--- config.mk ---
export PLATFORM = ihp-sg13g2
export DESIGN_NAME = key_filter
export DESIGN_NICKNAME = d
export VERILOG_FILES = /design/src/rtl/key_filter_pkg.sv /design/src/rtl/key_debounce_ch.sv /design/src/rtl/key_filter.sv
export SDC_FILE = /design/constraint.sdc
export NUM_CORES = 1
export LEC_CHECK = 0
export BUFFER_PORTS_ARGS = -buffer_cell sg13g2_buf_2
export CAP_MARGIN = 20
export CORE_UTILIZATION = 55
export DETAILED_ROUTE_END_ITERATION = 16
export PLACE_DENSITY = 0.77
export SYNTH_ARGS = -nofsm -noshare
export SYNTH_HDL_FRONTEND = slang
export SYNTH_SLANG_ARGS = --single-unit
--- constraint.sdc ---
create_clock -name sys_clk -period 1.75 [get_ports sys_clk]
set_input_delay 0.2625 -clock sys_clk [delete_from_list [all_inputs] [get_ports sys_clk]]
set_output_delay 0.2625 -clock sys_clk [all_outputs]
set_load 0.01 [all_outputs]
--- src/rtl/key_filter_pkg.sv ---
// Shared definitions for the key_filter debouncer: state encoding, counter
// widths and default timing constants for a 50 MHz system clock.
package key_filter_pkg;

    localparam int unsigned NUM_KEYS_DEF = 4;
    localparam int unsigned CNT_W        = 25;
    localparam int unsigned LCNT_W       = 26;
    localparam int unsigned SYNC_W       = 2;

    // 20 ms debounce window and 1 s long-press time, both minus one
    localparam logic [CNT_W-1:0]  CNT_MAX_DEF  = 25'd999_999;
    localparam logic [LCNT_W-1:0] LONG_MAX_DEF = 26'd49_999_999;

    typedef enum logic [1:0] {
        ST_IDLE         = 2'd0,
        ST_PRESS_FILT   = 2'd1,
        ST_DOWN         = 2'd2,
        ST_RELEASE_FILT = 2'd3
    } key_state_t;

endpackage : key_filter_pkg

--- src/rtl/key_debounce_ch.sv ---
// One key channel: 2-FF synchroniser, debounce FSM with filter and long-press
// counters, and registered level / press / release / long-press outputs.
module key_debounce_ch
    import key_filter_pkg::*;
#(
    parameter logic [CNT_W-1:0]  CNT_MAX  = CNT_MAX_DEF,
    parameter logic [LCNT_W-1:0] LONG_MAX = LONG_MAX_DEF
)(
    input  logic sys_clk,
    input  logic sys_rst_n,
    input  logic i_key_n,
    output logic o_level,
    output logic o_press,
    output logic o_release,
    output logic o_long
);

    logic [SYNC_W-1:0] r_sync;
    logic              w_key_n;
    key_state_t        r_state;
    logic [CNT_W-1:0]  r_cnt;
    logic [LCNT_W-1:0] r_lcnt;
    logic              r_level;
    logic              r_press;
    logic              r_release;
    logic              r_long;

    // Synchroniser resets to "released" so a key held through reset is a new press
    always_ff @(posedge sys_clk or negedge sys_rst_n) begin
        if (!sys_rst_n) begin
            r_sync <= '1;
        end else begin
            r_sync <= {r_sync[0], i_key_n};
        end
    end

    assign w_key_n = r_sync[SYNC_W-1];

    always_ff @(posedge sys_clk or negedge sys_rst_n) begin
        if (!sys_rst_n) begin
            r_state   <= ST_IDLE;
            r_cnt     <= '0;
            r_lcnt    <= '0;
            r_level   <= 1'b0;
            r_press   <= 1'b0;
            r_release <= 1'b0;
            r_long    <= 1'b0;
        end else begin
            r_press   <= 1'b0;
            r_release <= 1'b0;
            r_long    <= 1'b0;
            case (r_state)
                ST_IDLE: begin
                    if (!w_key_n) begin
                        r_state <= ST_PRESS_FILT;
                        r_cnt   <= '0;
                    end
                end
                ST_PRESS_FILT: begin
                    if (w_key_n) begin
                        r_state <= ST_IDLE;
                    end else if (r_cnt == CNT_MAX) begin
                        r_state <= ST_DOWN;
                        r_press <= 1'b1;
                        r_level <= 1'b1;
                        r_lcnt  <= '0;
                    end else begin
                        r_cnt <= r_cnt + CNT_W'(1);
                    end
                end
                ST_DOWN: begin
                    // Counter parks one past LONG_MAX so the long pulse fires once
                    if (r_lcnt == LONG_MAX) begin
                        r_long <= 1'b1;
                    end
                    if (r_lcnt <= LONG_MAX) begin
                        r_lcnt <= r_lcnt + LCNT_W'(1);
                    end
                    if (w_key_n) begin
                        r_state <= ST_RELEASE_FILT;
                        r_cnt   <= '0;
                    end
                end
                ST_RELEASE_FILT: begin
                    if (!w_key_n) begin
                        r_state <= ST_DOWN;
                    end else if (r_cnt == CNT_MAX) begin
                        r_state   <= ST_IDLE;
                        r_release <= 1'b1;
                        r_level   <= 1'b0;
                        r_lcnt    <= '0;
                    end else begin
                        r_cnt <= r_cnt + CNT_W'(1);
                    end
                end
                default: begin
                    r_state <= ST_IDLE;
                end
            endcase
        end
    end

    assign o_level   = r_level;
    assign o_press   = r_press;
    assign o_release = r_release;
    assign o_long    = r_long;

endmodule : key_debounce_ch

--- src/rtl/key_filter.sv ---
// Debouncer for NUM_KEYS active-low push-buttons; each key is handled by an
// independent key_debounce_ch instance.
module key_filter
    import key_filter_pkg::*;
#(
    parameter int unsigned       NUM_KEYS = NUM_KEYS_DEF,
    parameter logic [CNT_W-1:0]  CNT_MAX  = CNT_MAX_DEF,
    parameter logic [LCNT_W-1:0] LONG_MAX = LONG_MAX_DEF
)(
    input  logic                sys_clk,
    input  logic                sys_rst_n,
    input  logic [NUM_KEYS-1:0] key_in,
    output logic [NUM_KEYS-1:0] key_level,
    output logic [NUM_KEYS-1:0] press_flag,
    output logic [NUM_KEYS-1:0] release_flag,
    output logic [NUM_KEYS-1:0] long_flag
);

    for (genvar g = 0; g < int'(NUM_KEYS); g++) begin : g_ch
        key_debounce_ch #(
            .CNT_MAX  (CNT_MAX),
            .LONG_MAX (LONG_MAX)
        ) u_ch (
            .sys_clk   (sys_clk),
            .sys_rst_n (sys_rst_n),
            .i_key_n   (key_in[g]),
            .o_level   (key_level[g]),
            .o_press   (press_flag[g]),
            .o_release (release_flag[g]),
            .o_long    (long_flag[g])
        );
    end

endmodule : key_filter

==> results.md, run 1 <==
* Status: finished, final reports clean
* Num tapcells at 0
* Congestion Overflow GR at 0
* Die Y at 241.9 um
* Wire per inst at 21.78 um
* TritonCTS Buffers at 39
* Tot GR Track Use at 0.07654
* Fin. Hold Viols at 0
* Max-cap violations at 0
* Antenna violations before repair at 0
* Largest cells by area after synthesis: dfrbpq_1 49%, nor2_1 5.9%, xnor2_1 4.3%, nand2_1 3.5%, xor2_1 3.5%
* CP max FO at 7
* Sequential share of the synthesized area at 0.4910
* Root Driver: buf_8
* Port Buffers at 21
* Tcrit/Tclk final at 0.9319
* WL Metal4 at 641 um
* 1st-iter DRT viols at 492
* Register area at 0.01156 sq mm
* H-tree lvl count at 3
* Synthesis-to-finish area growth at 7.582%
* Minimum clock period at 1.631 ns
* # IOs at 22
* Core Box Area at 0.04213 sq mm
* Busiest grt layer: Metal2
* Unique cell type count in the Yosys netlist at 36
* Fmax at 0.6132 GHz
* Relative slew margins at 0.8391
* WP data required at 1.92 ns
* Worst skew pair latency at 0.29 ns
* Syn nets at 1,478
* DRT Metal2 WL at 18.75 mm
* Hold Buf Count CTS at 0
* Commonest non-fill, non-tap cell in the layout: dfrbpq_1
* Sink Count at 236
* # diodes at 0
* Cell area after synthesis at 0.02355 sq mm
* DIE AREA at 0.05853 sq mm
* Critical Path Start Type: register
* Synth area leader: dfrbpq_1
* Syn. warnings at 1
* Die W at 241.9 um
* CP arrival at 1.80 ns
* DRT antenna net count at 0
* Pwr dens at 488.1 mW/mm^2
* Nets@finish at 1,551
* Initial Utilization at 0.5590
* Metal3 wire length at 14.28 mm
* RSZ-0062 raised after global routing: yes
* First-pass GRT wire length at 56.46 mm
* Syn Inst Count at 1,472
* Metal3 usage at 0.1161
* Metal4 global-route usage at 0
* Worst-margin pin slew at 0.4035 ns
* Worst VDD drop at 12.96 mV
* Vias in the first global route at 9,723
* Place WS at 0.09938 ns
* Max-slew violations at 0
* Layout Skew at 0.006389 ns
* Final WL at 33.67 mm
* Pin count of the biggest net entering global routing at 9
* Leakage power at 1.184 uW
* HP Class: primary input to register
* Worst Slack Setup Final at 0.1191 ns
* TritonCTS clock tree: done
* DP HPWL at 24.70 mm
* Tot Pwr at 12,370 uW
* Setup violators final at 0
* Final routed DRC violation total at 0
* Via density at 6.375
* Crit path kind: register to register
* Share of cells above drive strength 1 at 0.06921
* Mean post-synth cell area at 16.00 sq um
* Setup crit end kind: register
* Commonest non-fill, non-tap cells in the layout: 236 x dfrbpq_1, 189 x nor2_1, 119 x buf_1
* Grt Metal2 use at 0.1985
* Max-fanout violation count at 0
* Row cnt at 54
* Gp weighted congestion at 0.4441
* Hold slack final at 0.07777 ns
* Synth Register Bits at 236
* Number of fill cells in the layout at 2,157
* Area share of the largest cell type after synthesis at 0.4910
* Multi-input logic area at 0.01031 sq mm
* Clock-pin slew on the worst setup and hold paths at 0.02 ns
* Clock buffer depth at 3
* Detailed-route via count at 9,856
* Initial DRT Pass Iterations at 4
## routing by layer
metal / part of all wire / vias to the layer above
Metal5: 0 / -
Metal4: 0.019 / 0
Metal3: 0.42 / 148
Metal2: 0.56 / 4393
Metal1: - / 5315
## power by group
| group | internal (uW) | total, uW | switching (uW) |
|---|---|---|---|
| Clock | 3030 | 4570 | 1540 |
| Sequential | 7440 | 7510 | 68.9 |
| Combinational | 104 | 279 | 174 |
## timing repair
item / in CTS / in global routing
setup buffers: 0 / 4
resized for setup: 0 / 10
endpoints found under the setup margin: 0 / 29
## final cells by class
| type | count | share of cell area |
|---|---|---|
| Multi-Input combinational cell | 1024 | 0.4069 |
| Sequential cell | 236 | 0.4564 |
| Clock inverter | 1 | 0.0004297 |
| Timing Repair Buffer | 163 | 0.05314 |
| Inverter | 81 | 0.01747 |
| Clock buffer | 41 | 0.06567 |
## cell usage after synthesis
library cell / number
buf_8: 11
o21ai_1: 75
xnor2_1: 70
nor4_1: 41
nor2_2: 2
nand2_1: 112
nand3_1: 72
or2_1: 18
and3_1: 18
a221oi_1: 3
and2_1: 33
or3_1: 8
or3_2: 7
or4_1: 7
nand4_1: 53
a22oi_1: 11
a21oi_1: 55
buf_16: 1
mux2_1: 12
nor2b_1: 14
nor3_2: 1
buf_4: 5
nand2b_1: 21
dfrbpq_1: 236
buf_1: 81
and4_1: 29
inv_2: 1
xor2_1: 56
a21oi_2: 1
nor3_1: 72
nor2_1: 190
inv_1: 80
nand3b_1: 11
buf_2: 33
a21o_1: 28
nor4_2: 4
## worst paths after layout
| check | slack (ns) | from | endpoint | cells past startpoint |
|---|---|---|---|---|
| max reg2reg | 0.12 | g_ch[0].u_ch.r_cnt[0] | g_ch[0].u_ch.r_lcnt[14] | 7 |
| min in group asynchronous | 0.41 | sys_rst_n | g_ch[3].u_ch.r_cnt[5] | 2 |
| max | 0.12 | g_ch[0].u_ch.r_cnt[0] | g_ch[0].u_ch.r_lcnt[14] | 7 |
| min reg2reg | 0.19 | g_ch[3].u_ch.r_sync[0] | g_ch[3].u_ch.r_sync[1] | 0 |
| max in group asynchronous | 0.91 | sys_rst_n | g_ch[1].u_ch.r_cnt[18] | 4 |
| min | 0.08 | key_in[1] | g_ch[1].u_ch.r_sync[0] | 2 |
## kinds of logic (layout without fill, tap and decap cells)
family,Yosys count,in the layout,synth area share
buf+inv,212,286,0.07250
mux,12,12,0.009246
flops,236,236,0.4910
xor+xnor,126,126,0.07767
simple gates,713,713,0.2769
compound gates,173,173,0.07272
## stage by stage
stage | util | TNS (ns) | cell area [sq um] | cells
6_report | 0.6013 | 0 | 25330 | 1546
3_5_place_dp | 0.5599 | 0 | 23590 | 1500
3_3_place_gp | 0.5599 | 0 | 23590 | 1500
2_1_floorplan | - | 0 | 23550 | 1472
4_1_cts | 0.5997 | 0 | 25270 | 1542
5_1_grt | 0.6013 | -0.03249 | 25330 | 1546
## state kept, by name, indices dropped and copies added, names as in the netlist
name	count
g_ch.u_ch.o_level	4
g_ch.u_ch.o_long	4
g_ch.u_ch.o_press	4
g_ch.u_ch.o_release	4
g_ch.u_ch.r_cnt	100
g_ch.u_ch.r_lcnt	104
g_ch.u_ch.r_state	8
g_ch.u_ch.r_sync	8
## worst max-delay path, stage by stage (launching register included)
cell and delay (ns):
dfrbpq_1 0.23, nand4_1 0.23, nor4_2 0.21, nand4_1 0.24, and2_1 0.18, nor4_1 0.23, xnor2_1 0.14, nor2_1 0.05
Note: power is estimated with default switching activity, not from simulation.
==> run 2, diff against run 1 <==
- CORE_UTILIZATION: 55 -> 40
- PLACE_DENSITY: 0.77 -> 0.59
==> run 2 against run 1 <==
Against the previous run:
- first-iteration DRC count fell by 27%
- sequential power barely moved
- critical path depth rose by 1
- clock skew rose by 0.00089 ns
- largest cell class unchanged
==> results.md, run 2 (synthesis gave the netlist of run 1 again) <==
* Status: finished, final reports clean
* Layout Skew at 0.007282 ns
* Critical hold path startpoint: key_in[2]
* Fmax at 0.6167 GHz
* Worst reg-to-reg setup slack at 0.13 ns
* Number of fill cells in the layout at 3,396
* Clock buffer depth at 3
* Gp weighted congestion at 0.4542
* Detailed-route via count at 9,711
* RSZ-0062 raised after global routing: yes
* Worst VDD drop at 8.655 mV
* Row cnt at 63
* Root Driver: buf_8
* Biggest register: g_ch.u_ch.r_lcnt
* CP max stage delay at 0.27 ns
* TritonCTS Buffers at 39
* Metal3 wire length at 15.79 mm
* H-tree lvl count at 3
* DRT antenna net count at 0
* # diodes at 0
* Worst skew pair latency at 0.29 ns
* Slowest stage cell on the critical path: and4_1
* DIE AREA at 0.07708 sq mm
* Most used cell, CP: a21oi_1
* DR top layer: Metal5
* RR Endpoint: g_ch[3].u_ch.r_lcnt[14]
* Final WL at 34.36 mm
* First-pass GRT wire length at 58.41 mm
* Hold Path Stages at 2
* Pwr dens at 489.6 mW/mm^2
* Max-fanout violation count at 0
* Sink Count at 236
* Die Y at 277.6 um
* CP arrival at 1.78 ns
* R2R depth at 8
* Vias in the first global route at 10,130
* 1st-iter DRT viols at 360
* Max-slew violations at 0
* Relative slew margins at 0.8580
* Via density at 6.281
* Commonest non-fill, non-tap cells in the layout: 236 x dfrbpq_1, 190 x nor2_1, 119 x buf_1
* Fin. Hold Viols at 0
* Max-cap violations at 0
* Initial Utilization at 0.4088
* DRT Metal2 WL at 18.25 mm
* Num tapcells at 0
* Worst Hold Path EP: g_ch[2].u_ch.r_sync[0]
* Setup violators final at 0
* Tcrit/Tclk final at 0.9267
* Setup crit end kind: register
* Max reg flops at 104
* Congestion Overflow GR at 0
* CP max FO at 6
* Critical Path Start Type: register
* WP data required at 1.91 ns
* Critical-path cell list: or4_1, nor4_1, and4_1, a21oi_1, a21o_1, buf_1, or3_2, a21oi_1
* WL Metal4 at 309 um
* Crit path kind: register to register
* # IOs at 22
* Post-Route Utilization at 0.4399
* Antenna violations before repair at 0
* Leakage power at 2.144 uW
* HP Class: primary input to register
* Largest regs: g_ch.u_ch.r_lcnt (104), g_ch.u_ch.r_cnt (100)
* Worst-margin pin slew at 0.3561 ns
* Tot GR Track Use at 0.05955
* Core Box Area at 0.05761 sq mm
* Pin count of the biggest net entering global routing at 9
* Clock-pin slew on the worst setup and hold paths at 0.03 ns
* Share of cells above drive strength 1 at 0.06792
* Minimum clock period at 1.622 ns
* Die W at 277.6 um
* CP delay by family, top: simple AND/OR/NAND/NOR gates
* CP bufs+invs at 1
* Wire per inst at 22.23 um
* Reg2Reg Launch Point: g_ch[3].u_ch.r_cnt[22]
* Initial DRT Pass Iterations at 4
* Commonest non-fill, non-tap cell in the layout: dfrbpq_1
* Fin area at 0.02534 sq mm
* Final routed DRC violation total at 0
* Nets@finish at 1,551
* Hold Buf Count CTS at 0
* Synthesis-to-finish area growth at 7.620%
* DP HPWL at 25.48 mm
* Place WS at 0.05576 ns
* TritonCTS clock tree: done
* Placed instance area at 0.02360 sq mm
* Worst Slack Setup Final at 0.1283 ns
* Port Buffers at 21
==> run 2: cell types whose count changed in the layout (fill, tap and decap cells not counted) <==
cell,before,now
and4_1,27,29
and4_2,2,0
buf_2,37,36
buf_4,2,3
nor2_1,189,190
nor2_2,3,2
nor4_1,39,38
nor4_2,6,7
==> run 2: stage by stage <==
| stage | TNS, ns | cells | hold slack (ns) | total power, uW |
|---|---|---|---|---|
| after floorplan | 0 | 1472 | 0.1836 | 7725 |
| after CTS | 0 | 1542 | 0.03824 | 12500 |
| after global routing | -0.02565 | 1546 | 0.02615 | 12740 |
| after global placement | 0 | 1500 | 0.1843 | 7851 |
| after detailed placement | 0 | 1500 | 0.1842 | 7858 |
| final | 0 | 1546 | 0.07651 | 12410 |
==> run 2: worst max-delay path by stage <==
stage,depth (start not counted),to,slack (ns),start
floorplan,11,g_ch[1].u_ch.r_cnt[24],0.15,g_ch[1].u_ch.r_cnt[0]
global placement,9,g_ch[2].u_ch.r_lcnt[17],0.13,g_ch[2].u_ch.r_lcnt[0]
detailed placement,8,g_ch[3].u_ch.r_lcnt[14],0.06,g_ch[3].u_ch.r_cnt[20]
CTS,8,g_ch[3].u_ch.r_lcnt[14],0.04,g_ch[3].u_ch.r_cnt[20]
global route,7,g_ch[1].u_ch.r_lcnt[17],-0.01,g_ch[1].u_ch.r_cnt[20]
finish,8,g_ch[3].u_ch.r_lcnt[14],0.13,g_ch[3].u_ch.r_cnt[22]
==> run 2: area by class of cell <==
type	count	area, sq um	share of cell area
clock buffers	41	1664	0.06565
flip-flops and latches	236	11560	0.4562
repair buffers	163	1352	0.05334
clock inverters	1	10.89	0.0004296
multi-input cells	1024	10310	0.4069
inverters	81	442.7	0.01747
==> run 2: worst reg2reg max path: cells and delay by family, from the launching register on <==
| kind | cells | stage delay [ns] |
|---|---|---|
| simple gates | 4 | 0.84 |
| compound gates | 3 | 0.32 |
| buf+inv | 1 | 0.12 |
| flops | 1 | 0.21 |
==> run 2: what timing repair did <==
action | in CTS | in global routing
resized for setup | 0 | 3
setup endpoints to repair | 0 | 40
setup buffers | 0 | 4
==> run 2: power by group <==
group          internal (uW)  total, uW  switching [uW]
registers               7440       7510            63.9
clock network           3030       4610            1580
logic                    106        288             182
==> run 2: metal layers <==
| metal | global-route usage | vias to the layer above |
|---|---|---|
| Metal2 | 0.1400 | 4350 |
| Metal5 | 0 | - |
| Metal1 | - | 5285 |
| Metal4 | 0 | 4 |
| Metal3 | 0.1015 | 72 |
==> run 3, diff against run 2 <==
- CORE_UTILIZATION: 40 -> 42
- PLACE_DENSITY: 0.59 -> 0.62
==> run 3 against run 2 <==
Against the previous run:
- wire length up 0.95%
- global-route usage up 0.34 points
- count of clock-buffer cells in the layout unchanged
- non-clock buffer count up 9
- clock power about the same
- core utilization up 2.0 points
- fmax down 0.83%
- final area up 0.50%
- die area down 4.2%
- sequential share of layout area down 0.23 points
==> results.md, run 3 (synthesis gave the netlist of run 1 again) <==
* Row cnt at 62
* Relative slew margins at 0.8637
* Root Driver: buf_8
* Sink Count at 236
* Clock-pin slew on the worst setup and hold paths at 0.03 ns
* Finished Layout Cells at 1,555
* Vias in the first global route at 10,250
* TritonCTS Buffers at 39
* Worst skew pair latency at 0.30 ns
* Tot Pwr at 12,420 uW
* R2R depth at 8
* DRT Metal2 WL at 18.83 mm
* Status: finished, final reports clean
* Num tapcells at 0
* Antenna violations before repair at 0
* Gp weighted congestion at 0.4513
* Detailed-route via count at 9,845
* Metal3 wire length at 15.44 mm
* Placed cells at 1,506
* CP max FO at 6
* RR Endpoint: g_ch[3].u_ch.r_lcnt[24]
* Commonest non-fill, non-tap cell in the layout: dfrbpq_1
* Pwr dens at 487.5 mW/mm^2
* Final routed DRC violation total at 0
* Leakage power at 1.989 uW
* Nets@finish at 1,560
* Worst Hold Path EP: g_ch[1].u_ch.r_sync[0]
* # IOs at 22
* H-tree lvl count at 3
* TritonCTS clock tree: done
* Number of fill cells in the layout at 3,246
* DP HPWL at 25.22 mm
* Biggest register: g_ch.u_ch.r_lcnt
* Reg2Reg Launch Point: g_ch[3].u_ch.r_lcnt[12]
* Share of cells above drive strength 1 at 0.07653
* Setup TNS at 0 ns
* Fmax at 0.6116 GHz
* # diodes at 0
* Worst VDD drop at 8.836 mV
* Setup violators final at 0
* Layout Skew at 0.01038 ns
* Final WL at 34.69 mm
* Crit path kind: register to register
* WP data required at 1.92 ns
* DIE AREA at 0.07387 sq mm
* Max-cap violations at 0
* Critical hold path startpoint: key_in[1]
* Die W at 271.8 um
* Tot GR Track Use at 0.06298
* WL Metal4 at 421 um
* Initial Utilization at 0.4255
* Max-fanout violation count at 0
* Hold Path Stages at 2
* Tcrit/Tclk final at 0.9344
* 1st-iter DRT viols at 407
* Place WS at 0.01905 ns
* Max-slew violations at 0
* Worst reg-to-reg setup slack at 0.11 ns
* Largest regs: g_ch.u_ch.r_lcnt (104), g_ch.u_ch.r_cnt (100)
* Via density at 6.331
* Synthesis-to-finish area growth at 8.159%
* Initial DRT Pass Iterations at 5
* HP Class: primary input to register
* Congestion Overflow GR at 0
* First-pass GRT wire length at 59.12 mm
* Wire per inst at 22.31 um
* Minimum clock period at 1.635 ns
* Setup crit end kind: register
* Critical Path Start Type: register
* Pin count of the biggest net entering global routing at 9
* Worst Slack Setup Final at 0.1148 ns
* Max reg flops at 104
* Hold Buf Count CTS at 0
* CP arrival at 1.81 ns
* Die Y at 271.8 um
* Worst-margin pin slew at 0.3419 ns
* DRT antenna net count at 0
* Port Buffers at 21
* Clock buffer depth at 3
* Core Box Area at 0.05535 sq mm
* Worst Setup SP: g_ch[3].u_ch.r_lcnt[12]
* Fin. Hold Viols at 0
* Commonest non-fill, non-tap cells in the layout: 236 x dfrbpq_1, 189 x nor2_1, 123 x buf_1
## run 3: cell count changes in the layout (fill, tap and decap cells not counted), sizes merged
cell / change
buf: +9
## run 3: timing repair
item / 4_1_cts / 5_1_grt
gates resized for setup: 0 / 12
setup buffers: 0 / 7
endpoints found under the setup margin: 0 / 59
## run 3: stage by stage
step | cell area, sq um | utilization | hold slack [ns]
finish | 25470 | 0.4602 | 0.07594
global route | 25470 | 0.4602 | 0.03428
CTS | 25320 | 0.4574 | 0.04205
detailed placement | 23640 | 0.4272 | 0.1842
global placement | 23640 | 0.4272 | 0.1845
floorplan | 23550 | - | 0.1836
## run 3: worst max path at each step
stage / slack, ns / to / cells after the start
after global routing: -0.03 / g_ch[1].u_ch.r_lcnt[10] / 10
after global placement: 0.08 / g_ch[1].u_ch.r_lcnt[24] / 8
after detailed placement: 0.02 / g_ch[1].u_ch.r_lcnt[24] / 8
after CTS: 0.006 / g_ch[1].u_ch.r_lcnt[24] / 8
after floorplan: 0.15 / g_ch[1].u_ch.r_cnt[24] / 11
final: 0.11 / g_ch[3].u_ch.r_lcnt[24] / 8
## run 3: metal layers
layer	part of all wire	global-route usage	vias to the layer above
Metal1	-	-	5318
Metal4	0.012	0.0002324	0
Metal2	0.54	0.1503	4421
Metal3	0.45	0.1054	106
Metal5	0	0	-
## run 3: area by class of cell
type | count | area, sq um | area share
clock buffers | 41 | 1664 | 0.06532
clock inverters | 1 | 10.89 | 0.0004274
inverters | 81 | 442.7 | 0.01738
multi-input cells | 1024 | 10350 | 0.4065
flip-flops and latches | 236 | 11560 | 0.4539
repair buffers | 172 | 1437 | 0.05642
## run 3: worst max-delay path: stages (launching register included)
cell,delay (ns)
dfrbpq_1,0.23
and4_2,0.23
nand3b_1,0.15
nor4_2,0.19
buf_1,0.15
o21ai_1,0.13
a21oi_1,0.19
nand2_1,0.10
mux2_1,0.15
## run 3: power breakdown
group	internal [uW]	total [uW]	switching (uW)
logic	107	288	181
clock network	3030	4620	1580
registers	7440	7510	68.2
total	10600	12400	1830
